<file path="src/rtl/hazard_ctrl_if.sv">
// rtl/hazard_ctrl_if.sv - ID-stage, dmem handshake and stage-control signals of hazard_ctrl
interface hazard_ctrl_if;
  logic        id_valid;
  logic [5:0]  id_opcode;
  logic [4:0]  id_rs;
  logic [4:0]  id_rt;
  logic [4:0]  id_rd_out;
  logic        id_reg_write;
  logic        id_mem_read;
  logic        id_mem_write;
  logic        id_beq_taken;
  logic        dmem_ack;
  logic        pc_en;
  logic        if_id_en;
  logic        id_ex_en;
  logic        ex_mem_en;
  logic        mem_wb_en;
  logic        if_id_flush;
  logic        id_ex_bubble;
  logic [1:0]  fwd_a;
  logic [1:0]  fwd_b;
  logic        dmem_req;
  logic        wb_we;
  logic [15:0] stall_cnt;

  modport master (
    output id_valid, id_opcode, id_rs, id_rt, id_rd_out, id_reg_write,
           id_mem_read, id_mem_write, id_beq_taken, dmem_ack,
    input  pc_en, if_id_en, id_ex_en, ex_mem_en, mem_wb_en, if_id_flush,
           id_ex_bubble, fwd_a, fwd_b, dmem_req, wb_we, stall_cnt
  );

  modport slave (
    input  id_valid, id_opcode, id_rs, id_rt, id_rd_out, id_reg_write,
           id_mem_read, id_mem_write, id_beq_taken, dmem_ack,
    output pc_en, if_id_en, id_ex_en, ex_mem_en, mem_wb_en, if_id_flush,
           id_ex_bubble, fwd_a, fwd_b, dmem_req, wb_we, stall_cnt
  );
endinterface

</file>
<file path="src/rtl/hazard_ctrl.sv">
// rtl/hazard_ctrl.sv - five-stage stall/flush/forward and dmem freeze controller; FORWARD_EN enables EX forwarding
module hazard_ctrl (
  input  logic         clk,
  input  logic         reset,
  hazard_ctrl_if.slave bus
);
  localparam logic [5:0] OP_RTYPE = 6'b000000;
  localparam logic [5:0] OP_BEQZ  = 6'b000100;
  localparam logic [5:0] OP_LW    = 6'b100011;
  localparam logic [5:0] OP_SW    = 6'b101011;

  typedef struct packed {
    logic       valid;
    logic [4:0] dst;
    logic       reg_write;
    logic       mem_read;
    logic       mem_op;
    logic       done;
  } entry_t;

  typedef enum logic [1:0] {MODE_RUN, MODE_HAZ_STALL, MODE_MEM_WAIT} mode_t;

  entry_t      ex_q, mem_q, wb_q, id_entry;
  logic [4:0]  src_a_q, src_b_q, id_src_a, id_src_b;
  logic        use_a, use_b, is_beqz, hazard, dmem_req;
  logic [15:0] stall_cnt_q;
  mode_t       mode;
  logic        unused_bits;

  function automatic logic hit(input entry_t e, input logic [4:0] src);
    return e.valid && e.reg_write && (e.dst != 5'd0) && (e.dst == src);
  endfunction

  always_comb begin
    use_a = 1'b0;
    use_b = 1'b0;
    if (bus.id_valid) begin
      case (bus.id_opcode)
        OP_RTYPE, OP_SW: begin
          use_a = 1'b1;
          use_b = 1'b1;
        end
        OP_LW, OP_BEQZ: use_a = 1'b1;
        default: ;
      endcase
    end
  end

  // Unused sources are forced to $0 so they can never match a producer.
  assign id_src_a = use_a ? bus.id_rs : 5'd0;
  assign id_src_b = use_b ? bus.id_rt : 5'd0;
  assign is_beqz  = bus.id_valid && (bus.id_opcode == OP_BEQZ);

  always_comb begin
    id_entry           = '0;
    id_entry.valid     = bus.id_valid;
    id_entry.dst       = bus.id_rd_out;
    id_entry.reg_write = bus.id_reg_write;
    id_entry.mem_read  = bus.id_mem_read;
    id_entry.mem_op    = bus.id_mem_read || bus.id_mem_write;
  end

`ifdef FORWARD_EN
  // beqz compares in ID, so it cannot take EX/MEM forwarding and must wait.
  assign hazard = (ex_q.mem_read && (hit(ex_q, id_src_a) || hit(ex_q, id_src_b))) ||
                  (is_beqz && (hit(ex_q, id_src_a) || hit(mem_q, id_src_a)));
  assign bus.fwd_a = hit(mem_q, src_a_q) ? 2'b01 : (hit(wb_q, src_a_q) ? 2'b10 : 2'b00);
  assign bus.fwd_b = hit(mem_q, src_b_q) ? 2'b01 : (hit(wb_q, src_b_q) ? 2'b10 : 2'b00);
`else
  assign hazard = hit(ex_q, id_src_a) || hit(ex_q, id_src_b) ||
                  hit(mem_q, id_src_a) || hit(mem_q, id_src_b);
  assign bus.fwd_a = 2'b00;
  assign bus.fwd_b = 2'b00;
`endif

  assign dmem_req     = mem_q.valid && mem_q.mem_op;
  assign bus.dmem_req = dmem_req;
  assign bus.wb_we    = wb_q.valid && wb_q.reg_write && !wb_q.done;
  assign bus.stall_cnt = stall_cnt_q;

  always_comb begin
    mode = MODE_RUN;
    if (dmem_req && !bus.dmem_ack) begin
      mode = MODE_MEM_WAIT;
    end else if (hazard) begin
      mode = MODE_HAZ_STALL;
    end
  end

  always_comb begin
    bus.pc_en        = 1'b1;
    bus.if_id_en     = 1'b1;
    bus.id_ex_en     = 1'b1;
    bus.ex_mem_en    = 1'b1;
    bus.mem_wb_en    = 1'b1;
    bus.id_ex_bubble = 1'b0;
    case (mode)
      MODE_MEM_WAIT: begin
        bus.pc_en     = 1'b0;
        bus.if_id_en  = 1'b0;
        bus.id_ex_en  = 1'b0;
        bus.ex_mem_en = 1'b0;
        bus.mem_wb_en = 1'b0;
      end
      MODE_HAZ_STALL: begin
        bus.pc_en        = 1'b0;
        bus.if_id_en     = 1'b0;
        bus.id_ex_bubble = 1'b1;
      end
      default: ;
    endcase
    bus.if_id_flush = reset && (mode == MODE_RUN) && is_beqz && bus.id_beq_taken;
  end

  always_ff @(posedge clk or negedge reset) begin
    if (!reset) begin
      ex_q        <= '0;
      mem_q       <= '0;
      wb_q        <= '0;
      src_a_q     <= 5'd0;
      src_b_q     <= 5'd0;
      stall_cnt_q <= 16'd0;
    end else begin
      if ((mode != MODE_RUN) && (stall_cnt_q != 16'hFFFF)) begin
        stall_cnt_q <= stall_cnt_q + 16'd1;
      end
      // While frozen WB stays put but must not strobe the regfile again.
      if (mode == MODE_MEM_WAIT) begin
        if (wb_q.valid) begin
          wb_q.done <= 1'b1;
        end
      end else begin
        wb_q  <= mem_q;
        mem_q <= ex_q;
        if (mode == MODE_RUN) begin
          ex_q    <= id_entry;
          src_a_q <= id_src_a;
          src_b_q <= id_src_b;
        end else begin
          ex_q    <= '0;
          src_a_q <= 5'd0;
          src_b_q <= 5'd0;
        end
      end
    end
  end

  assign unused_bits = ^{ex_q.done, mem_q.done, wb_q.dst, wb_q.mem_read, wb_q.mem_op,
                         src_a_q, src_b_q};
endmodule

</file>
<file path="src/flat_wrapper.sv">
// flat-port wrapper written by rule: the top's interface ports become plain ports
module hazard_ctrl_flat 
  (clk, reset, bus_id_valid, bus_id_opcode, bus_id_rs, bus_id_rt, bus_id_rd_out, bus_id_reg_write, bus_id_mem_read, bus_id_mem_write, bus_id_beq_taken, bus_dmem_ack, bus_pc_en, bus_if_id_en, bus_id_ex_en, bus_ex_mem_en, bus_mem_wb_en, bus_if_id_flush, bus_id_ex_bubble, bus_fwd_a, bus_fwd_b, bus_dmem_req, bus_wb_we, bus_stall_cnt);
  hazard_ctrl_if bus_i ();
  input  logic clk;
  input  logic reset;
  input wire logic [$bits(bus_i.id_valid)-1:0] bus_id_valid;
  input wire logic [$bits(bus_i.id_opcode)-1:0] bus_id_opcode;
  input wire logic [$bits(bus_i.id_rs)-1:0] bus_id_rs;
  input wire logic [$bits(bus_i.id_rt)-1:0] bus_id_rt;
  input wire logic [$bits(bus_i.id_rd_out)-1:0] bus_id_rd_out;
  input wire logic [$bits(bus_i.id_reg_write)-1:0] bus_id_reg_write;
  input wire logic [$bits(bus_i.id_mem_read)-1:0] bus_id_mem_read;
  input wire logic [$bits(bus_i.id_mem_write)-1:0] bus_id_mem_write;
  input wire logic [$bits(bus_i.id_beq_taken)-1:0] bus_id_beq_taken;
  input wire logic [$bits(bus_i.dmem_ack)-1:0] bus_dmem_ack;
  output wire logic [$bits(bus_i.pc_en)-1:0] bus_pc_en;
  output wire logic [$bits(bus_i.if_id_en)-1:0] bus_if_id_en;
  output wire logic [$bits(bus_i.id_ex_en)-1:0] bus_id_ex_en;
  output wire logic [$bits(bus_i.ex_mem_en)-1:0] bus_ex_mem_en;
  output wire logic [$bits(bus_i.mem_wb_en)-1:0] bus_mem_wb_en;
  output wire logic [$bits(bus_i.if_id_flush)-1:0] bus_if_id_flush;
  output wire logic [$bits(bus_i.id_ex_bubble)-1:0] bus_id_ex_bubble;
  output wire logic [$bits(bus_i.fwd_a)-1:0] bus_fwd_a;
  output wire logic [$bits(bus_i.fwd_b)-1:0] bus_fwd_b;
  output wire logic [$bits(bus_i.dmem_req)-1:0] bus_dmem_req;
  output wire logic [$bits(bus_i.wb_we)-1:0] bus_wb_we;
  output wire logic [$bits(bus_i.stall_cnt)-1:0] bus_stall_cnt;
  assign bus_i.id_valid = bus_id_valid;
  assign bus_i.id_opcode = bus_id_opcode;
  assign bus_i.id_rs = bus_id_rs;
  assign bus_i.id_rt = bus_id_rt;
  assign bus_i.id_rd_out = bus_id_rd_out;
  assign bus_i.id_reg_write = bus_id_reg_write;
  assign bus_i.id_mem_read = bus_id_mem_read;
  assign bus_i.id_mem_write = bus_id_mem_write;
  assign bus_i.id_beq_taken = bus_id_beq_taken;
  assign bus_i.dmem_ack = bus_dmem_ack;
  assign bus_pc_en = bus_i.pc_en;
  assign bus_if_id_en = bus_i.if_id_en;
  assign bus_id_ex_en = bus_i.id_ex_en;
  assign bus_ex_mem_en = bus_i.ex_mem_en;
  assign bus_mem_wb_en = bus_i.mem_wb_en;
  assign bus_if_id_flush = bus_i.if_id_flush;
  assign bus_id_ex_bubble = bus_i.id_ex_bubble;
  assign bus_fwd_a = bus_i.fwd_a;
  assign bus_fwd_b = bus_i.fwd_b;
  assign bus_dmem_req = bus_i.dmem_req;
  assign bus_wb_we = bus_i.wb_we;
  assign bus_stall_cnt = bus_i.stall_cnt;
  hazard_ctrl u_core (.clk(clk), .reset(reset), .bus(bus_i));
endmodule
</file>
<file path="config.mk">
export PLATFORM = asap7
export DESIGN_NAME = hazard_ctrl_flat
export DESIGN_NICKNAME = d
export VERILOG_FILES = /design/src/rtl/hazard_ctrl_if.sv /design/src/rtl/hazard_ctrl.sv /design/src/flat_wrapper.sv
export SDC_FILE = /design/constraint.sdc
export NUM_CORES = 1
export LEC_CHECK = 0
export BUFFER_PORTS_ARGS = -buffer_cell BUFx2_ASAP7_75t_R
export CAP_MARGIN = 20
export CORE_ASPECT_RATIO = 1.1
export CORE_MARGIN = 1
export CORE_UTILIZATION = 45
export CORNER = TC
export CTS_CLUSTER_SIZE = 20
export DETAILED_ROUTE_END_ITERATION = 16
export PLACE_DENSITY = 0.68
export SLEW_MARGIN = 20
export SYNTH_ARGS = -nofsm -noshare
export SYNTH_HDL_FRONTEND = slang
export SYNTH_SLANG_ARGS = --single-unit
</file>
<file path="constraint.sdc">
# times in ps, capacitances in fF
create_clock -name clk -period 500 [get_ports clk]
set_input_delay 25 -clock clk [delete_from_list [all_inputs] [get_ports clk]]
set_output_delay 25 -clock clk [all_outputs]
set_load 3 [all_outputs]
</file>
<file path="asap7_excerpts/config.mk">
# From asap7/config.mk (excerpt)
# A value set with ?= is a default, which the design's own settings replace.
export DONT_USE_CELLS          = *x1p*_ASAP7* *xp*_ASAP7*
export DONT_USE_CELLS          += SDF* ICG*
export IO_PLACER_H             ?= M4
export IO_PLACER_V             ?= M5
export MIN_ROUTING_LAYER       ?= M2
export MIN_CLK_ROUTING_LAYER   ?= M4
export MAX_ROUTING_LAYER       ?= M7
</file>
<file path="asap7_excerpts/tech.lef">
# From asap7/lef/asap7_tech_1x_201209.lef (excerpt)
LAYER M1
  TYPE ROUTING ;
  DIRECTION VERTICAL ;
  PITCH 0.036 ;
  WIDTH 0.018 ;
END M1
LAYER M2
  TYPE ROUTING ;
  DIRECTION HORIZONTAL ;
  WIDTH 0.018 ;
  PITCH 0.045 0.036 ;
END M2
LAYER M3
  TYPE ROUTING ;
  DIRECTION VERTICAL ;
  PITCH 0.036 ;
  WIDTH 0.018 ;
END M3
LAYER M4
  TYPE ROUTING ;
  DIRECTION HORIZONTAL ;
  PITCH 0.048 ;
  WIDTH 0.024 ;
END M4
LAYER M5
  TYPE ROUTING ;
  DIRECTION VERTICAL ;
  PITCH 0.048 ;
  WIDTH 0.024 ;
END M5
LAYER M6
  TYPE ROUTING ;
  DIRECTION HORIZONTAL ;
  PITCH 0.064 ;
  WIDTH 0.032 ;
END M6
LAYER M7
  TYPE ROUTING ;
  DIRECTION VERTICAL ;
  PITCH 0.064 ;
  WIDTH 0.032 ;
  TYPE ROUTING ;
  DIRECTION VERTICAL ;
END M7
# From asap7/lef/asap7sc7p5t_28_R_1x_220121a.lef (excerpt)
SITE asap7sc7p5t
  CLASS CORE ;
  SIZE 0.054 BY 0.270 ;
END asap7sc7p5t
</file>
<file path="asap7_excerpts/setRC.tcl">
# From asap7/setRC.tcl (excerpt)
# kohm/um and fF/um, for estimates until the routed wires are extracted.
set_layer_rc -layer M2 -resistance 4.62311E-02 -capacitance 1.84542E-01
set_layer_rc -layer M3 -resistance 3.63251E-02 -capacitance 1.53955E-01
set_layer_rc -layer M4 -resistance 2.03083E-02 -capacitance 1.89434E-01
set_layer_rc -layer M5 -resistance 1.93005E-02 -capacitance 1.71593E-01
set_layer_rc -layer M6 -resistance 1.18619E-02 -capacitance 1.76146E-01
set_layer_rc -layer M7 -resistance 1.25311E-02 -capacitance 1.47030E-01
set_wire_rc -signal -resistance 3.23151E-02 -capacitance 1.73323E-01
set_wire_rc -clock -resistance 5.13971E-02 -capacitance 1.44549E-01
</file>
<file path="asap7_excerpts/cells.lib">
/* Parts of the Liberty data used for synthesis and timing (excerpt, values as in the source).
   Cells: for some kinds of gate, the type with the most total area after synthesis (run 1). It also
   covers part of the worst setup path after layout (run 1). Delay tables are given for some arcs of
   that path, cut to the rows and columns near its slews and loads. Where several tables fit an
   arc's edges, the slowest sets its delay; tables that set no delay on this path are left out. The
   other tables are samples, cut to their first index points. All files have the units and
   conditions of the first. Other cells, attributes and tables are omitted. */
/* asap7/lib/NLDM/asap7sc7p5t_INVBUF_RVT_TT_nldm_220122.lib.gz */
library (asap7sc7p5t_INVBUF_RVT_TT_nldm_211120) {
  delay_model : table_lookup;
  capacitive_load_unit (1,ff);
  leakage_power_unit : "1pW";
  time_unit : "1ps";
  voltage_unit : "1V";
  input_threshold_pct_fall : 50;
  input_threshold_pct_rise : 50;
  nom_temperature : 25;
  nom_voltage : 0.7;
  output_threshold_pct_fall : 50;
  output_threshold_pct_rise : 50;
  slew_lower_threshold_pct_fall : 10;
  slew_lower_threshold_pct_rise : 10;
  slew_upper_threshold_pct_fall : 90;
  slew_upper_threshold_pct_rise : 90;
  operating_conditions (PVT_0P7V_25C) {
    process : 1;
    temperature : 25;
    voltage : 0.7;
  }
  lu_table_template (delay_template_7x7_x1) {
    variable_1 : input_net_transition;
    variable_2 : total_output_net_capacitance;
  }
  cell (BUFx2_ASAP7_75t_R) {
    area : 0.0729;
    pin (Y) {
      direction : output;
      function : "A";
      max_capacitance : 92.16;
      timing () {
        related_pin : "A";
        timing_sense : positive_unate;
        timing_type : combinational;
        cell_rise (delay_template_7x7_x1) {
          index_1 ("20, 40");
          index_2 ("2.88, 5.76, 11.52");
          values ( \
            "25.515, 31.5351, 43.0399", \
            "31.04, 37.1229, 48.6769" \
          );
        }
      }
    }
    pin (A) {
      direction : input;
      capacitance : 0.534279;
      rise_capacitance : 0.534279;
      fall_capacitance : 0.53423;
    }
  }
  cell (INVx1_ASAP7_75t_R) {
    area : 0.04374;
    leakage_power () {
      value : 51.1588;
    }
    pin (Y) {
      direction : output;
      function : "!A";
      max_capacitance : 46.08;
      timing () {
        related_pin : "A";
        timing_sense : negative_unate;
        timing_type : combinational;
        cell_rise (delay_template_7x7_x1) {
          index_1 ("40, 80");
          index_2 ("0.72, 1.44");
          values ( \
            "15.6899, 20.6986", \
            "21.0838, 28.1233" \
          );
        }
      }
    }
    pin (A) {
      direction : input;
      capacitance : 0.619928;
      rise_capacitance : 0.619928;
      fall_capacitance : 0.619647;
    }
  }
}
/* asap7/lib/NLDM/asap7sc7p5t_OA_RVT_TT_nldm_211120.lib.gz */
library (asap7sc7p5t_OA_RVT_TT_nldm_211120) {
  lu_table_template (delay_template_7x7_x1) {
    variable_1 : input_net_transition;
    variable_2 : total_output_net_capacitance;
  }
  cell (OA211x2_ASAP7_75t_R) {
    area : 0.11664;
    pin (Y) {
      direction : output;
      function : "(A1 * B * C) + (A2 * B * C)";
      max_capacitance : 92.16;
      timing () {
        related_pin : "B";
        timing_sense : positive_unate;
        timing_type : combinational;
        when : "(A1 * A2 * C)";
        cell_fall (delay_template_7x7_x1) {
          index_1 ("10, 20, 40");
          index_2 ("1.44, 2.88");
          values ( \
            "36.8354, 40.8781", \
            "40.1358, 44.159", \
            "47.7278, 51.6978" \
          );
        }
      }
    }
    pin (A1) {
      direction : input;
      capacitance : 0.488092;
      rise_capacitance : 0.483123;
      fall_capacitance : 0.488092;
    }
    pin (A2) {
      direction : input;
      capacitance : 0.516908;
      rise_capacitance : 0.516651;
      fall_capacitance : 0.516908;
    }
    pin (B) {
      direction : input;
      capacitance : 0.393812;
      rise_capacitance : 0.393812;
      fall_capacitance : 0.387549;
    }
    pin (C) {
      direction : input;
      capacitance : 0.404454;
      rise_capacitance : 0.404454;
      fall_capacitance : 0.395856;
    }
  }
}
/* asap7/lib/NLDM/asap7sc7p5t_SEQ_RVT_TT_nldm_220123.lib */
library (asap7sc7p5t_SEQ_RVT_TT_nldm_220123) {
  lu_table_template (delay_template_7x7) {
    variable_1 : input_net_transition;
    variable_2 : total_output_net_capacitance;
  }
  power_lut_template (passive_power_template_7x1) {
    variable_1 : input_transition_time;
  }
  cell (DFFASRHQNx1_ASAP7_75t_R) {
    area : 0.37908;
    leakage_power () {
      value : 288.555;
    }
    pin (QN) {
      direction : output;
      function : "IQN";
      max_capacitance : 46.08;
      timing () {
        related_pin : "CLK";
        timing_sense : non_unate;
        timing_type : rising_edge;
        cell_rise (delay_template_7x7) {
          index_1 ("20, 40");
          index_2 ("2.88, 5.76, 11.52");
          values ( \
            "70.0939, 84.197, 108.496", \
            "75.668, 89.7751, 114.05" \
          );
        }
      }
    }
    pin (CLK) {
      direction : input;
      capacitance : 0.462899;
      rise_capacitance : 0.462899;
      fall_capacitance : 0.461096;
      internal_power () {
        when : "(!D * !RESETN * !SETN * !QN)";
        rise_power (passive_power_template_7x1) {
          index_1 ("5, 10");
          values ( \
            "0.267014, 0.264108" \
          );
        }
      }
    }
    pin (D) {
      direction : input;
      capacitance : 0.561679;
      rise_capacitance : 0.561679;
      fall_capacitance : 0.558755;
    }
    pin (RESETN) {
      direction : input;
      capacitance : 0.73979;
      rise_capacitance : 0.73979;
      fall_capacitance : 0.737324;
    }
    pin (SETN) {
      direction : input;
      capacitance : 1.07945;
      rise_capacitance : 1.07724;
      fall_capacitance : 1.07945;
    }
    ff (IQN,IQNN) {
      clear : "!SETN";
      clocked_on : "CLK";
      next_state : "!D";
      preset : "!RESETN";
    }
  }
}
/* asap7/lib/NLDM/asap7sc7p5t_SIMPLE_RVT_TT_nldm_211120.lib.gz */
library (asap7sc7p5t_SIMPLE_RVT_TT_nldm_211120) {
  lu_table_template (delay_template_7x7_x1) {
    variable_1 : input_net_transition;
    variable_2 : total_output_net_capacitance;
  }
  power_lut_template (power_template_7x7_x1) {
    variable_1 : input_transition_time;
    variable_2 : total_output_net_capacitance;
  }
  cell (NAND2x1_ASAP7_75t_R) {
    area : 0.08748;
    leakage_power () {
      value : 91.2355;
    }
    pin (Y) {
      direction : output;
      function : "(!A) + (!B)";
      max_capacitance : 46.08;
      internal_power () {
        related_pin : "B";
        rise_power (power_template_7x7_x1) {
          index_1 ("5, 10, 20");
          index_2 ("0.72, 1.44");
          values ( \
            "0.193895, 0.201608", \
            "0.186267, 0.19231", \
            "0.178721, 0.183319" \
          );
        }
      }
    }
    pin (A) {
      direction : input;
      capacitance : 0.990183;
      rise_capacitance : 0.990183;
      fall_capacitance : 0.953971;
    }
    pin (B) {
      direction : input;
      capacitance : 0.990331;
      rise_capacitance : 0.988843;
      fall_capacitance : 0.990331;
    }
  }
  cell (OR4x1_ASAP7_75t_R) {
    area : 0.10206;
    pin (Y) {
      direction : output;
      function : "(A) + (B) + (C) + (D)";
      max_capacitance : 46.08;
      timing () {
        related_pin : "C";
        timing_sense : positive_unate;
        timing_type : combinational;
        cell_fall (delay_template_7x7_x1) {
          index_1 ("40, 80");
          index_2 ("0.72, 1.44");
          values ( \
            "42.902, 46.9748", \
            "48.9047, 53.1594" \
          );
        }
      }
    }
    pin (A) {
      direction : input;
      capacitance : 0.596175;
      rise_capacitance : 0.596175;
      fall_capacitance : 0.592498;
    }
    pin (B) {
      direction : input;
      capacitance : 0.551855;
      rise_capacitance : 0.541074;
      fall_capacitance : 0.551855;
    }
    pin (C) {
      direction : input;
      capacitance : 0.547777;
      rise_capacitance : 0.537029;
      fall_capacitance : 0.547777;
    }
    pin (D) {
      direction : input;
      capacitance : 0.567232;
      rise_capacitance : 0.554792;
      fall_capacitance : 0.567232;
    }
  }
}
</file>
* Cells and area after synthesis (run 1), for the excerpt's cell types
** Cells by type
- DFFASRHQNx1 :: number 35, total area 13.268 µm²
- NAND2x1 :: number 24, total area 2.100 µm²
- INVx1 :: number 42, total area 1.837 µm²
- BUFx2 :: number 16, total area 1.166 µm²
- OA211x2 :: number 8, total area 0.933 µm²
- OR4x1 :: number 6, total area 0.612 µm²
- types not in the excerpt (36) :: number 173, total area 19.873 µm²
- total :: number 304, total area 39.789 µm²

* Slew, load and delay along the final worst setup path (run 1)
Extracted parasitics: loads include the wires, and delays are computed at the effective capacitance, not at the whole load.
** Start of the path
- Kind :: register to output
- Clock arrival at the launching flip-flop :: 51.1 ps
** Arc by arc
- DFFASRHQNx1 :: pins CLK->QN, transitions rise->rise, input wire delay 0.0 ps, input slew 32.2 ps, output load 4.28 fF, cell delay 80.2 ps
- INVx1 :: pins A->Y, transitions rise->fall, input wire delay 0.2 ps, input slew 52.7 ps, output load 4.73 fF, cell delay 34.6 ps
- OR4x1 :: pins C->Y, transitions fall->fall, input wire delay 0.3 ps, input slew 44.6 ps, output load 0.65 fF, cell delay 43.2 ps
- OA211x2 :: pins A2->Y, transitions fall->fall, input wire delay 0.1 ps, input slew 13.6 ps, output load 2.68 fF, cell delay 37.2 ps
- OA211x2 :: pins B->Y, transitions fall->fall, input wire delay 0.3 ps, input slew 19.9 ps, output load 0.68 fF, cell delay 38.0 ps
- AO33x2 :: pins A1->Y, transitions fall->fall, input wire delay 0.1 ps, input slew 12.8 ps, output load 1.24 fF, cell delay 40.3 ps
- OR4x2 :: pins B->Y, transitions fall->fall, input wire delay 0.1 ps, input slew 14.6 ps, output load 17.17 fF, cell delay 77.0 ps
- INVx1 :: pins A->Y, transitions fall->rise, input wire delay 2.9 ps, input slew 77.1 ps, output load 1.13 fF, cell delay 24.6 ps
- BUFx2 :: pins A->Y, transitions rise->rise, input wire delay 0.1 ps, input slew 28.2 ps, output load 3.14 fF, cell delay 28.2 ps
** At the end point
- Data arrival time :: 458.6 ps
- Required time :: 475.0 ps
- Setup slack :: 16.4 ps

==> results.md, run 1 <==
- Outcome: finished, final reports clean
- Worst Setup Start Kind: register
- Clock sinks: 35
- Number of DRC markers in iteration 0: 103
- M2 wire length: 320 µm
- Final Hold Fails: 0
- Clock skew: 4.38 ps
- IO buf count: 53
- M4 Use GR: 0.0249
- Slew headroom: 0.486
- Min-delay src: bus_id_mem_write
- Crit-path cells: INVx1, OR4x1, OA211x2, OA211x2, AO33x2, OR4x2, INVx1, BUFx2
- Power per standard cell area: 10500 nW/µm²
- Worst VDD drop: 2.10 mV
- RR Endpoint: u_core.bus.stall_cnt[9]
- Via density: 6.65
- Final setup violation count: 0
- Final Cycle Share: 0.967
- Residual DRC: 0
- Mapped Area: 39.8 µm²
- WP data required: 475 ps
- Global-route M3 utilization: 0.153
- FF-to-FF setup slack: 56 ps
- Gr busiest metal: M2
- Largest net degree at the start of global routing: 37
- Switching portion of total power: 0.429
- Hold-critical path depth: 4
- First-pass GRT wire length: 1330 µm
- CP max stage delay: 80 ps
- Slew Limit Fails: 0
- GP Congestion: 0.604
- Compound-Gate Fraction of Synth Area: 0.204
- Max Cap Viol: 0
- Layout fillers: 513
- Hold Crit Class: input port to register
- NetSw: 215 µW
- Vias: 3114
- Detailed Route WL: 824 µm
- Static leakage: 0.0330 µW
- H-tree depth: 2
- Power share of the clock group: 0.105
- Sum of negative setup slack: 0 ps
- Minimum clock period: 484 ps
- Worst slew pin tran: 165 ps
- Hold Path Sink: u_core.ex_q[1]
- Post-synth ARST share: 1.00
- Commonest non-fill, non-tap cell in the layout: BUFx2
- DR WL M4: 81 µm
- CTS tree: done
- XOR/XNOR Fraction of Synth Area: 0.0923
- Flop pwr share: 0.349
- Root Driver: BUFx2
- Clock transition at path regs: 32 ps
- Commonest cells after routing, fill and taps aside: 67 x BUFx2, 42 x INVx1, 35 x DFFASRHQNx1, 35 x TIEHIx1, 24 x NAND2x1
- Dpl hpwl: 652 µm
- Delay-heaviest family, CP: simple AND/OR/NAND/NOR gates
- Inst Count DP: 452
- Die height: 11.9 µm
- DRT Pass-1 Iters: 4
- Nets: 424
- Combinational power share: 0.547
- Critical-path top delay cell: DFFASRHQNx1
- Area of the core: 86.6 µm²
- RSZ-0062 raised after global routing: no
- Cells after Synth: 304
- Simple-Gate Fraction of Synth Area: 0.276
- Final Core Density: 0.551
- FMAX: 2.07 GHz
- CP Max Fanout: 21
- M2 global-route usage: 0.181
- R2R Path Start: u_core.mem_q[6]
- Synth Flop Type: DFFASRHQNx1
- Post-synthesis adder-cell area fraction: 0
- Post-synth cell types: 42
- Main combinational cell family by area after synthesis: simple AND/OR/NAND/NOR gates
- Buf/Inv on CP: 3
- Die area: 130 µm²
- P&R area growth vs syn: 19.9%
- Io pins: 58
- Cell Int Power: 286 µW
- Syn Area/Cell: 0.131 µm²
- Yosys warnings: 1
- Fraction of layout cells with a size suffix above 1: 0.351
- Clock Latency Late Sink: 51 ps
- WL M3: 389 µm
- Critical path endpoint category: output port
- Arrival time at the worst endpoint: 459 ps
- Routed Antenna Nets: 0
- Vias in the first global route: 2827
- Wire per inst: 1.76 µm
- Antenna Diode Count: 0
- Crit Path Category: register to output port
- Total CTS buffers: 5
- Total track usage: 0.0787
- R2r worst-path depth: 8
- Seq/Total Area, Yosys: 0.333
- Grt ovf: 0
- Clock tree buffer depth: 2
- #FFs+latches synth: 35
- Post-route insts no fill: 468
- Initial Utilization: 0.459
- Chip width: 11.0 µm
- # rows: 36
==> registers in the layout (all words and copies together) (netlist names) <==
name and count:
u_core.wb_q 3, u_core.ex_q 8, u_core.bus.stall_cnt 16, u_core.mem_q 8
==> worst register-to-register path: stages (launching register included) <==
cell and delay (ps):
DFFASRHQNx1 80, INVx1 35, OR4x1 43, OA211x2 37, OA211x2 38, AO33x2 40
OR4x2 77, AND5x1 49, XNOR2x2 28
==> worst max-delay path by stage <==
stage / start / to / slack (ps) / cells past startpoint
2_1_floorplan: u_core.mem_q[6] / bus_pc_en / 100 / 9
3_5_place_dp: u_core.mem_q[6] / u_core.bus.stall_cnt[13] / 60 / 8
5_1_grt: u_core.mem_q[6] / bus_pc_en / 3 / 8
6_report: u_core.mem_q[6] / bus_if_id_en / 16 / 8
3_3_place_gp: u_core.mem_q[6] / u_core.bus.stall_cnt[13] / 68 / 8
4_1_cts: u_core.mem_q[6] / bus_pc_en / 17 / 8
==> Yosys cell counts, types with 3 or more instances <==
library cell  number  area (µm²)
OR5x1              4       0.467
AND5x1             4       0.467
OR2x2              4       0.350
DFFASRHQNx1       35        13.3
AOI22x1            4       0.583
OR4x1              6       0.612
NOR2x1            11       0.962
INVx1             42        1.84
OAI21x1            4       0.467
OA211x2            8       0.933
XNOR2x2            9        1.44
XNOR2x1           10        1.75
OAI22x1            6       0.875
OA22x2             4       0.583
AND3x1            20        1.75
AOI21x1            7       0.816
AO21x1             9       0.787
BUFx2             16        1.17
XOR2x2             3       0.481
OA21x2            15        1.53
OR4x2              5       0.583
OR3x1              8       0.700
AND2x2             4       0.350
NAND2x1           24        2.10
BUFx3              5       0.437
AND4x1            17        1.74
==> timing repair <==
| item | in CTS | in global routing |
|---|---|---|
| setup buffers | 0 | 0 |
| gates resized for setup | 0 | 0 |
| hold buffers | 8 | 0 |
| hold endpoints to repair | 32 | 0 |
==> power by group through the flow <==
stage / Clock, µW / Sequential, µW / Combinational (µW)
after floorplan: 0 / 173 / 225
after global placement: 0 / 177 / 272
after detailed placement: 0 / 178 / 273
after CTS: 53.1 / 175 / 275
after global routing: 55.2 / 178 / 286
final: 52.4 / 175 / 274
==> metal layers <==
metal / vias up / share of wire
M4: 34 / 0.098
M1: 1190 / -
M3: 200 / 0.47
M2: 1690 / 0.39
M7: - / 0
M5: 0 / 0.039
M6: 0 / 0
==> area by class of cell <==
cell class	instances	area (µm²)	area share
Timing Repair Buffer	69	5.15	0.108
Clock buffer	8	0.787	0.0165
Tie cell	39	1.71	0.0358
Multi-Input combinational cell	202	22.8	0.478
Tap cell	72	2.10	0.0440
Sequential cell	35	13.3	0.278
Inverter	43	1.90	0.0397
==> cells by family (layout without fill, tap and decap cells) <==
group,Yosys count,in the layout
AO/OA/AOI/OAI,66,66
XOR/XNOR,22,22
other,2,39
flip-flops,35,35
AND/OR/NAND/NOR,114,114
buffers and inverters,65,120
==> metrics by stage <==
step / hold slack (ps) / setup slack (ps) / power (µW) / instance area, µm²
floorplan: 3.84 / 100 / 398 / 41.4
global placement: 52.3 / 67.6 / 449 / 46.3
detailed placement: 52.5 / 60.2 / 451 / 46.3
CTS: 0.710 / 16.9 / 503 / 47.7
global route: 2.41 / 3.40 / 520 / 47.7
finish: 1.79 / 16.4 / 501 / 47.7
Power figures use the tool's default switching activity.
==> run 2: changes to the inputs <==
--- a/config.mk
+++ b/config.mk
@@ -5,6 +5,8 @@
 export SDC_FILE = /design/constraint.sdc
 export NUM_CORES = 1
 export LEC_CHECK = 0
+export ABC_AREA = 1
+export ABC_CLOCK_PERIOD_IN_PS = 500
 export BUFFER_PORTS_ARGS = -buffer_cell BUFx2_ASAP7_75t_R
 export CAP_MARGIN = 20
 export CORE_ASPECT_RATIO = 1.1
==> run 2 against run 1 <==
  * Worst hold slack better by 1.3 ps
  * Register-to-register slack better by 53 ps
  * Sequential cell count stayed put
  * Critical path type unchanged
  * Synthesized cell count is 5.9% higher
  * Total power is 12% lower
  * Utilization is 0.73 points lower
  * Largest cell class unchanged
  * Setup slack better by 62 ps
  * Clock skew is 0.90 ps higher
==> results.md, run 2 <==
- Outcome: finished, final reports clean
- FF-to-FF setup slack: 109 ps
- CTS Hold Bufs: 10
- Clock tree buffer depth: 2
- Commonest cells after routing, fill and taps aside: 71 x BUFx2, 53 x INVx1, 35 x NOR2x1, 35 x DFFASRHQNx1, 35 x TIEHIx1
- Worst slew pin tran: 160 ps
- Wire per inst: 1.59 µm
- # rows: 37
- #FFs+latches synth: 35
- Largest net degree at the start of global routing: 37
- Synth Flop Type: DFFASRHQNx1
- Critical-path top delay cell: DFFASRHQNx1
- Commonest non-fill, non-tap cell in the layout: BUFx2
- Initial Utilization: 0.455
- IO buf count: 53
- WP data required: 475 ps
- DRT Pass-1 Iters: 2
- Antenna Diode Count: 0
- Chip width: 11.2 µm
- Hold Path Sink: u_core.ex_q[6]
- Slew Limit Fails: 0
- Clock sinks: 35
- Register area: 13.3 µm²
- Final Hold Fails: 0
- Worst VDD drop: 2.37 mV
- Fraction of layout cells with a size suffix above 1: 0.273
- Cells after Synth: 322
- Crit Path Category: register to output port
- Arrival time at the worst endpoint: 397 ps
- Area of the core: 91.2 µm²
- Dpl hpwl: 629 µm
- Post-synth top area share: 0.320
- RSZ-0062 raised after global routing: no
- Mapped Area: 41.5 µm²
- Min-delay src: bus_id_rd_out[2]
- Die height: 12.1 µm
- Max Cap Viol: 0
- Total track usage: 0.0740
- Setup repair bufs after CTS: 0
- Io pins: 58
- Multi-input logic area: 24.1 µm²
- Top-count cell post-synth: INVx1
- CP max stage delay: 75 ps
- Number of DRC markers in iteration 0: 63
- Vias in the first global route: 2865
- Worst slack, placed: 93.9 ps
- Detailed Route WL: 780 µm
- Final Cycle Share: 0.844
- Slew headroom: 0.498
- Delay-heaviest family, CP: simple AND/OR/NAND/NOR gates
- Nets: 445
- Syn Area/Cell: 0.129 µm²
- Power per standard cell area: 8860 nW/µm²
- Die area: 135 µm²
- Grt ovf: 0
- Clock Latency Late Sink: 53 ps
- Post-synth cell types: 25
- RR Endpoint: u_core.bus.stall_cnt[3]
- Total CTS buffers: 5
- Layout fillers: 519
- Via density: 5.87
- Sum of negative setup slack: 0 ps
- R2r worst-path depth: 10
- Routed Antenna Nets: 0
- Top cells by area, synth: DFFASRHQNx1 32%, OAI21x1 7.9%, NOR2x1 7.4%
- CTS tree: done
- Critical path endpoint category: output port
- H-tree depth: 2
- Buf/Inv on CP: 3
- Crit-path cells: NOR2x1, AND2x2, INVx1, BUFx3, AND3x1, BUFx2
- Hold Crit Class: input port to register
- GP Congestion: 0.562
- First-pass GRT wire length: 1300 µm
- Post_cts resized: 0
- Setup WS post-layout: 78.0 ps
- Final setup violation count: 0
- Hold-critical path depth: 3
- Post-synth ARST share: 1.00
- Vias: 2880
- Residual DRC: 0
- Yosys warnings: 1
- Seq/Total Area, Yosys: 0.320
- Worst Setup Start Kind: register
- R2R Path Start: u_core.bus.stall_cnt[0]
- CP Max Fanout: 15
- Synth cell count leaders: 53 x INVx1, 35 x DFFASRHQNx1, 35 x NOR2x1
- Largest register FFs: 16
- Root Driver: BUFx2
- Clock transition at path regs: 34 ps
- FMAX: 2.37 GHz
- Static leakage: 0.0341 µW
- Clock skew: 5.28 ps
- Minimum clock period: 422 ps
- P&R area growth vs syn: 19.3%
- Yosys top cell by area: DFFASRHQNx1
-- run 2: worst min-delay path: stages --
cell	delay, ps
BUFx2	15
BUFx2	17
AO21x1	19
-- run 2: power by group --
part	internal, µW	switching (µW)
clock	24.5	28.7
combinational	98.2	152
sequential	111	24.5
total	234	205
-- run 2: layout make-up --
class	count	area share
Sequential cell	35	0.268
Clock inverter	1	0.00177
Clock buffer	7	0.0144
Timing Repair Buffer	67	0.0989
Multi-Input combinational cell	210	0.486
Tap cell	74	0.0436
Tie cell	39	0.0344
Inverter	58	0.0527
-- run 2: layer usage --
layer  share of wire  up-vias  global-route usage  wire [µm]
M1                 -     1141                   -          -
M2              0.37     1584               0.159        287
M3              0.52      119               0.154        407
M4             0.071       36              0.0217         55
M5             0.038        0              0.0259         30
M6                 0        0                   0          0
M7                 0        -                   0          0
-- run 2: logic make-up after synthesis --
kind of cell | count (synthesis) | synth area share
buffers and inverters | 75 | 0.0980
other | 2 | 0.00211
flip-flops | 35 | 0.320
XOR/XNOR | 22 | 0.0871
AO/OA/AOI/OAI | 62 | 0.165
AND/OR/NAND/NOR | 126 | 0.328
-- run 2: how the worst max path moves through the flow --
stage / startpoint / to / slack [ps] / cells after the start
5_1_grt: u_core.mem_q[9] / bus_if_id_flush / 54 / 6
4_1_cts: u_core.mem_q[9] / bus_if_id_flush / 73 / 6
6_report: u_core.mem_q[9] / bus_if_id_flush / 78 / 6
2_1_floorplan: u_core.bus.stall_cnt[1] / u_core.bus.stall_cnt[14] / 154 / 11
3_3_place_gp: bus_id_valid / u_core.bus.stall_cnt[3] / 99 / 13
3_5_place_dp: bus_id_valid / u_core.bus.stall_cnt[2] / 94 / 13
-- run 2: stage by stage --
stage,cells,utilization,hold WS [ps],area [µm²],power (µW)
floorplan,359,-,3.84,43.1,352
global placement,470,0.524,48.8,47.8,386
detailed placement,470,0.524,49.1,47.8,388
CTS,488,0.541,0.177,49.3,441
global route,491,0.543,0.340,49.5,458
finish,491,0.543,3.10,49.5,439
==> run 3: changes to the inputs <==
--- a/config.mk
+++ b/config.mk
@@ -6,7 +6,7 @@
 export NUM_CORES = 1
 export LEC_CHECK = 0
 export ABC_AREA = 1
-export ABC_CLOCK_PERIOD_IN_PS = 500
+export ABC_CLOCK_PERIOD_IN_PS = 375
 export BUFFER_PORTS_ARGS = -buffer_cell BUFx2_ASAP7_75t_R
 export CAP_MARGIN = 20
 export CORE_ASPECT_RATIO = 1.1
@@ -15,7 +15,7 @@
 export CORNER = TC
 export CTS_CLUSTER_SIZE = 20
 export DETAILED_ROUTE_END_ITERATION = 16
-export PLACE_DENSITY = 0.68
+export PLACE_DENSITY = 0.7
 export SLEW_MARGIN = 20
 export SYNTH_ARGS = -nofsm -noshare
 export SYNTH_HDL_FRONTEND = slang
==> constraint.sdc (replaced) <==
# times in ps, capacitances in fF
create_clock -name clk -period 375 [get_ports clk]
set_input_delay 18.75 -clock clk [delete_from_list [all_inputs] [get_ports clk]]
set_output_delay 18.75 -clock clk [all_outputs]
set_load 3 [all_outputs]
==> run 3 against run 2 <==
  * Total power up 37%
  * Sequential cell count unchanged
  * Cell count up 2.6%
  * Clock skew down 0.14 ps
  * Register-to-register slack worse by 82 ps
  * Clock-buffer cell count unchanged
==> results.md, run 3 (synthesized netlist as in run 2, its figures left out) <==
- GP Congestion: 0.570
- Commonest non-fill, non-tap cell in the layout: BUFx2
- Largest register FFs: 16
- Number of DRC markers in iteration 0: 21
- Clock Latency Late Sink: 52 ps
- Chip width: 11.2 µm
- Antenna Diode Count: 0
- Outcome: finished, final reports clean
- Final Cycle Share: 0.965
- Via density: 5.93
- Root Driver: BUFx2
- Total CTS buffers: 5
- Combinational power share: 0.586
- Hold Crit Class: input port to register
- Power per standard cell area: 11800 nW/µm²
- CTS tree: done
- Area of the core: 91.2 µm²
- IO buf count: 53
- Buf/Inv on CP: 7
- Most common cell on crit path: BUFx2
- Worst Setup Start Kind: input port
- P&R area growth vs syn: 22.4%
- Die height: 12.1 µm
- First-pass GRT wire length: 1370 µm
- Vias: 2989
- Area after DPL: 48.6 µm²
- # rows: 37
- WP data required: 356 ps
- Final Cell Area: 50.8 µm²
- Cell Int Power: 322 µW
- Dpl hpwl: 666 µm
- FMAX: 2.76 GHz
- Io pins: 58
- NetSw: 279 µW
- Switching portion of total power: 0.464
- Flop pwr share: 0.297
- Worst VDD drop: 2.98 mV
- Routed Antenna Nets: 0
- Residual DRC: 0
- Die area: 135 µm²
- M2 wire length: 324 µm
- Slew headroom: 0.646
- Initial Utilization: 0.455
- Slew Limit Fails: 0
- RSZ-0062 raised after global routing: no
- CP Max Fanout: 13
- Critical-path top delay cell: AOI21x1
- Detailed Route WL: 835 µm
- Clock sinks: 35
- WL M3: 420 µm
- Final Hold Fails: 0
- Max Cap Viol: 0
- CP max stage delay: 37 ps
- Crit-path cells: BUFx2, BUFx2, INVx2, NOR2x2, INVx1, AOI21x1, BUFx6f, NAND3x1, NAND2x1, NOR2x1, NAND3x1, AOI21x1, NOR3x1, BUFx3, BUFx2
- Clock skew: 5.15 ps
- H-tree depth: 2
- Crit Path Category: input port to output port
- Minimum clock period: 362 ps
- DR WL M4: 63 µm
- Static leakage: 0.0364 µW
- Clock transition at path regs: 33 ps
- DRT Pass-1 Iters: 2
- Vias in the first global route: 2880
- Nets: 459
- Arrival time at the worst endpoint: 343 ps
- Fraction of layout cells with a size suffix above 1: 0.300
- Delay-heaviest family, CP: buffers and inverters
- Total track usage: 0.0774
- Commonest cells after routing, fill and taps aside: 76 x BUFx2, 51 x INVx1, 35 x NOR2x1, 35 x DFFASRHQNx1, 35 x TIEHIx1
- Power share of the clock group: 0.117
- Final setup violation count: 0
- Grt ovf: 0
- Worst slew pin tran: 113 ps
- Critical path endpoint category: output port
- Clock tree buffer depth: 2
- Largest net degree at the start of global routing: 36
- Sum of negative setup slack: 0 ps
- Wire per inst: 1.66 µm
## run 3: tightest hold or removal path, cell delays in order
cell and delay [ps]:
BUFx2 15, BUFx2 22, INVx2 11, OAI22x1 9
## run 3: metal layers
| metal | vias up | global-route usage | part of all wire |
|---|---|---|---|
| M4 | 31 | 0.0223 | 0.075 |
| M2 | 1645 | 0.174 | 0.39 |
| M1 | 1168 | - | - |
| M6 | 0 | 0 | 0 |
| M5 | 0 | 0.0180 | 0.032 |
| M7 | - | 0 | 0 |
| M3 | 145 | 0.162 | 0.50 |
## run 3: worst paths after layout
| kind | from | to | slack (ps) | depth (start not counted) |
|---|---|---|---|---|
| min in group asynchronous | reset | u_core.bus.stall_cnt[13] | 7 | 3 |
| worst min-delay path | bus_id_valid | u_core.ex_q[9] | 6 | 4 |
| worst max-delay path | bus_id_valid | bus_pc_en | 13 | 15 |
| worst max register to register | u_core.bus.stall_cnt[0] | u_core.bus.stall_cnt[9] | 27 | 13 |
| max in group asynchronous | reset | u_core.bus.stall_cnt[0] | 329 | 3 |
| worst min register to register | u_core.wb_q[0] | u_core.wb_q[0] | 57 | 1 |
## run 3: layout make-up
class                   instances  area [µm²]
multi-input cells             210        24.1
well taps                      74        2.16
inverters                      58        2.64
flip-flops and latches         35        13.3
fillers                       517        40.3
repair buffers                 81        6.23
clock buffers                   7       0.744
tie cells                      39        1.71
## run 3: repair_timing
item | CTS | global route
endpoints found under the hold margin | 27 | 0
pin swaps | 0 | 0
gates resized for setup | 1 | 1
endpoints found under the setup margin | 2 | 2
hold buffers | 18 | 0
setup buffers | 1 | 1
## run 3: power by group through the flow
stage	Sequential (µW)	Combinational [µW]	Clock, µW
floorplan	179	290	0
global placement	184	339	0
detailed placement	185	340	0
CTS	179	351	70.1
global route	181	368	73.3
finish	179	352	70.0
## run 3: stage by stage
step	setup WS (ps)	cells	util	total power [µW]	hold slack [ps]
final	13.0	504	0.558	601	5.76
after global routing	2.09	504	0.558	622	3.97
after CTS	4.08	503	0.557	600	5.78
after detailed placement	12.9	477	0.533	525	42.1
after global placement	17.2	477	0.533	523	41.9
after floorplan	28.9	359	-	469	-2.41
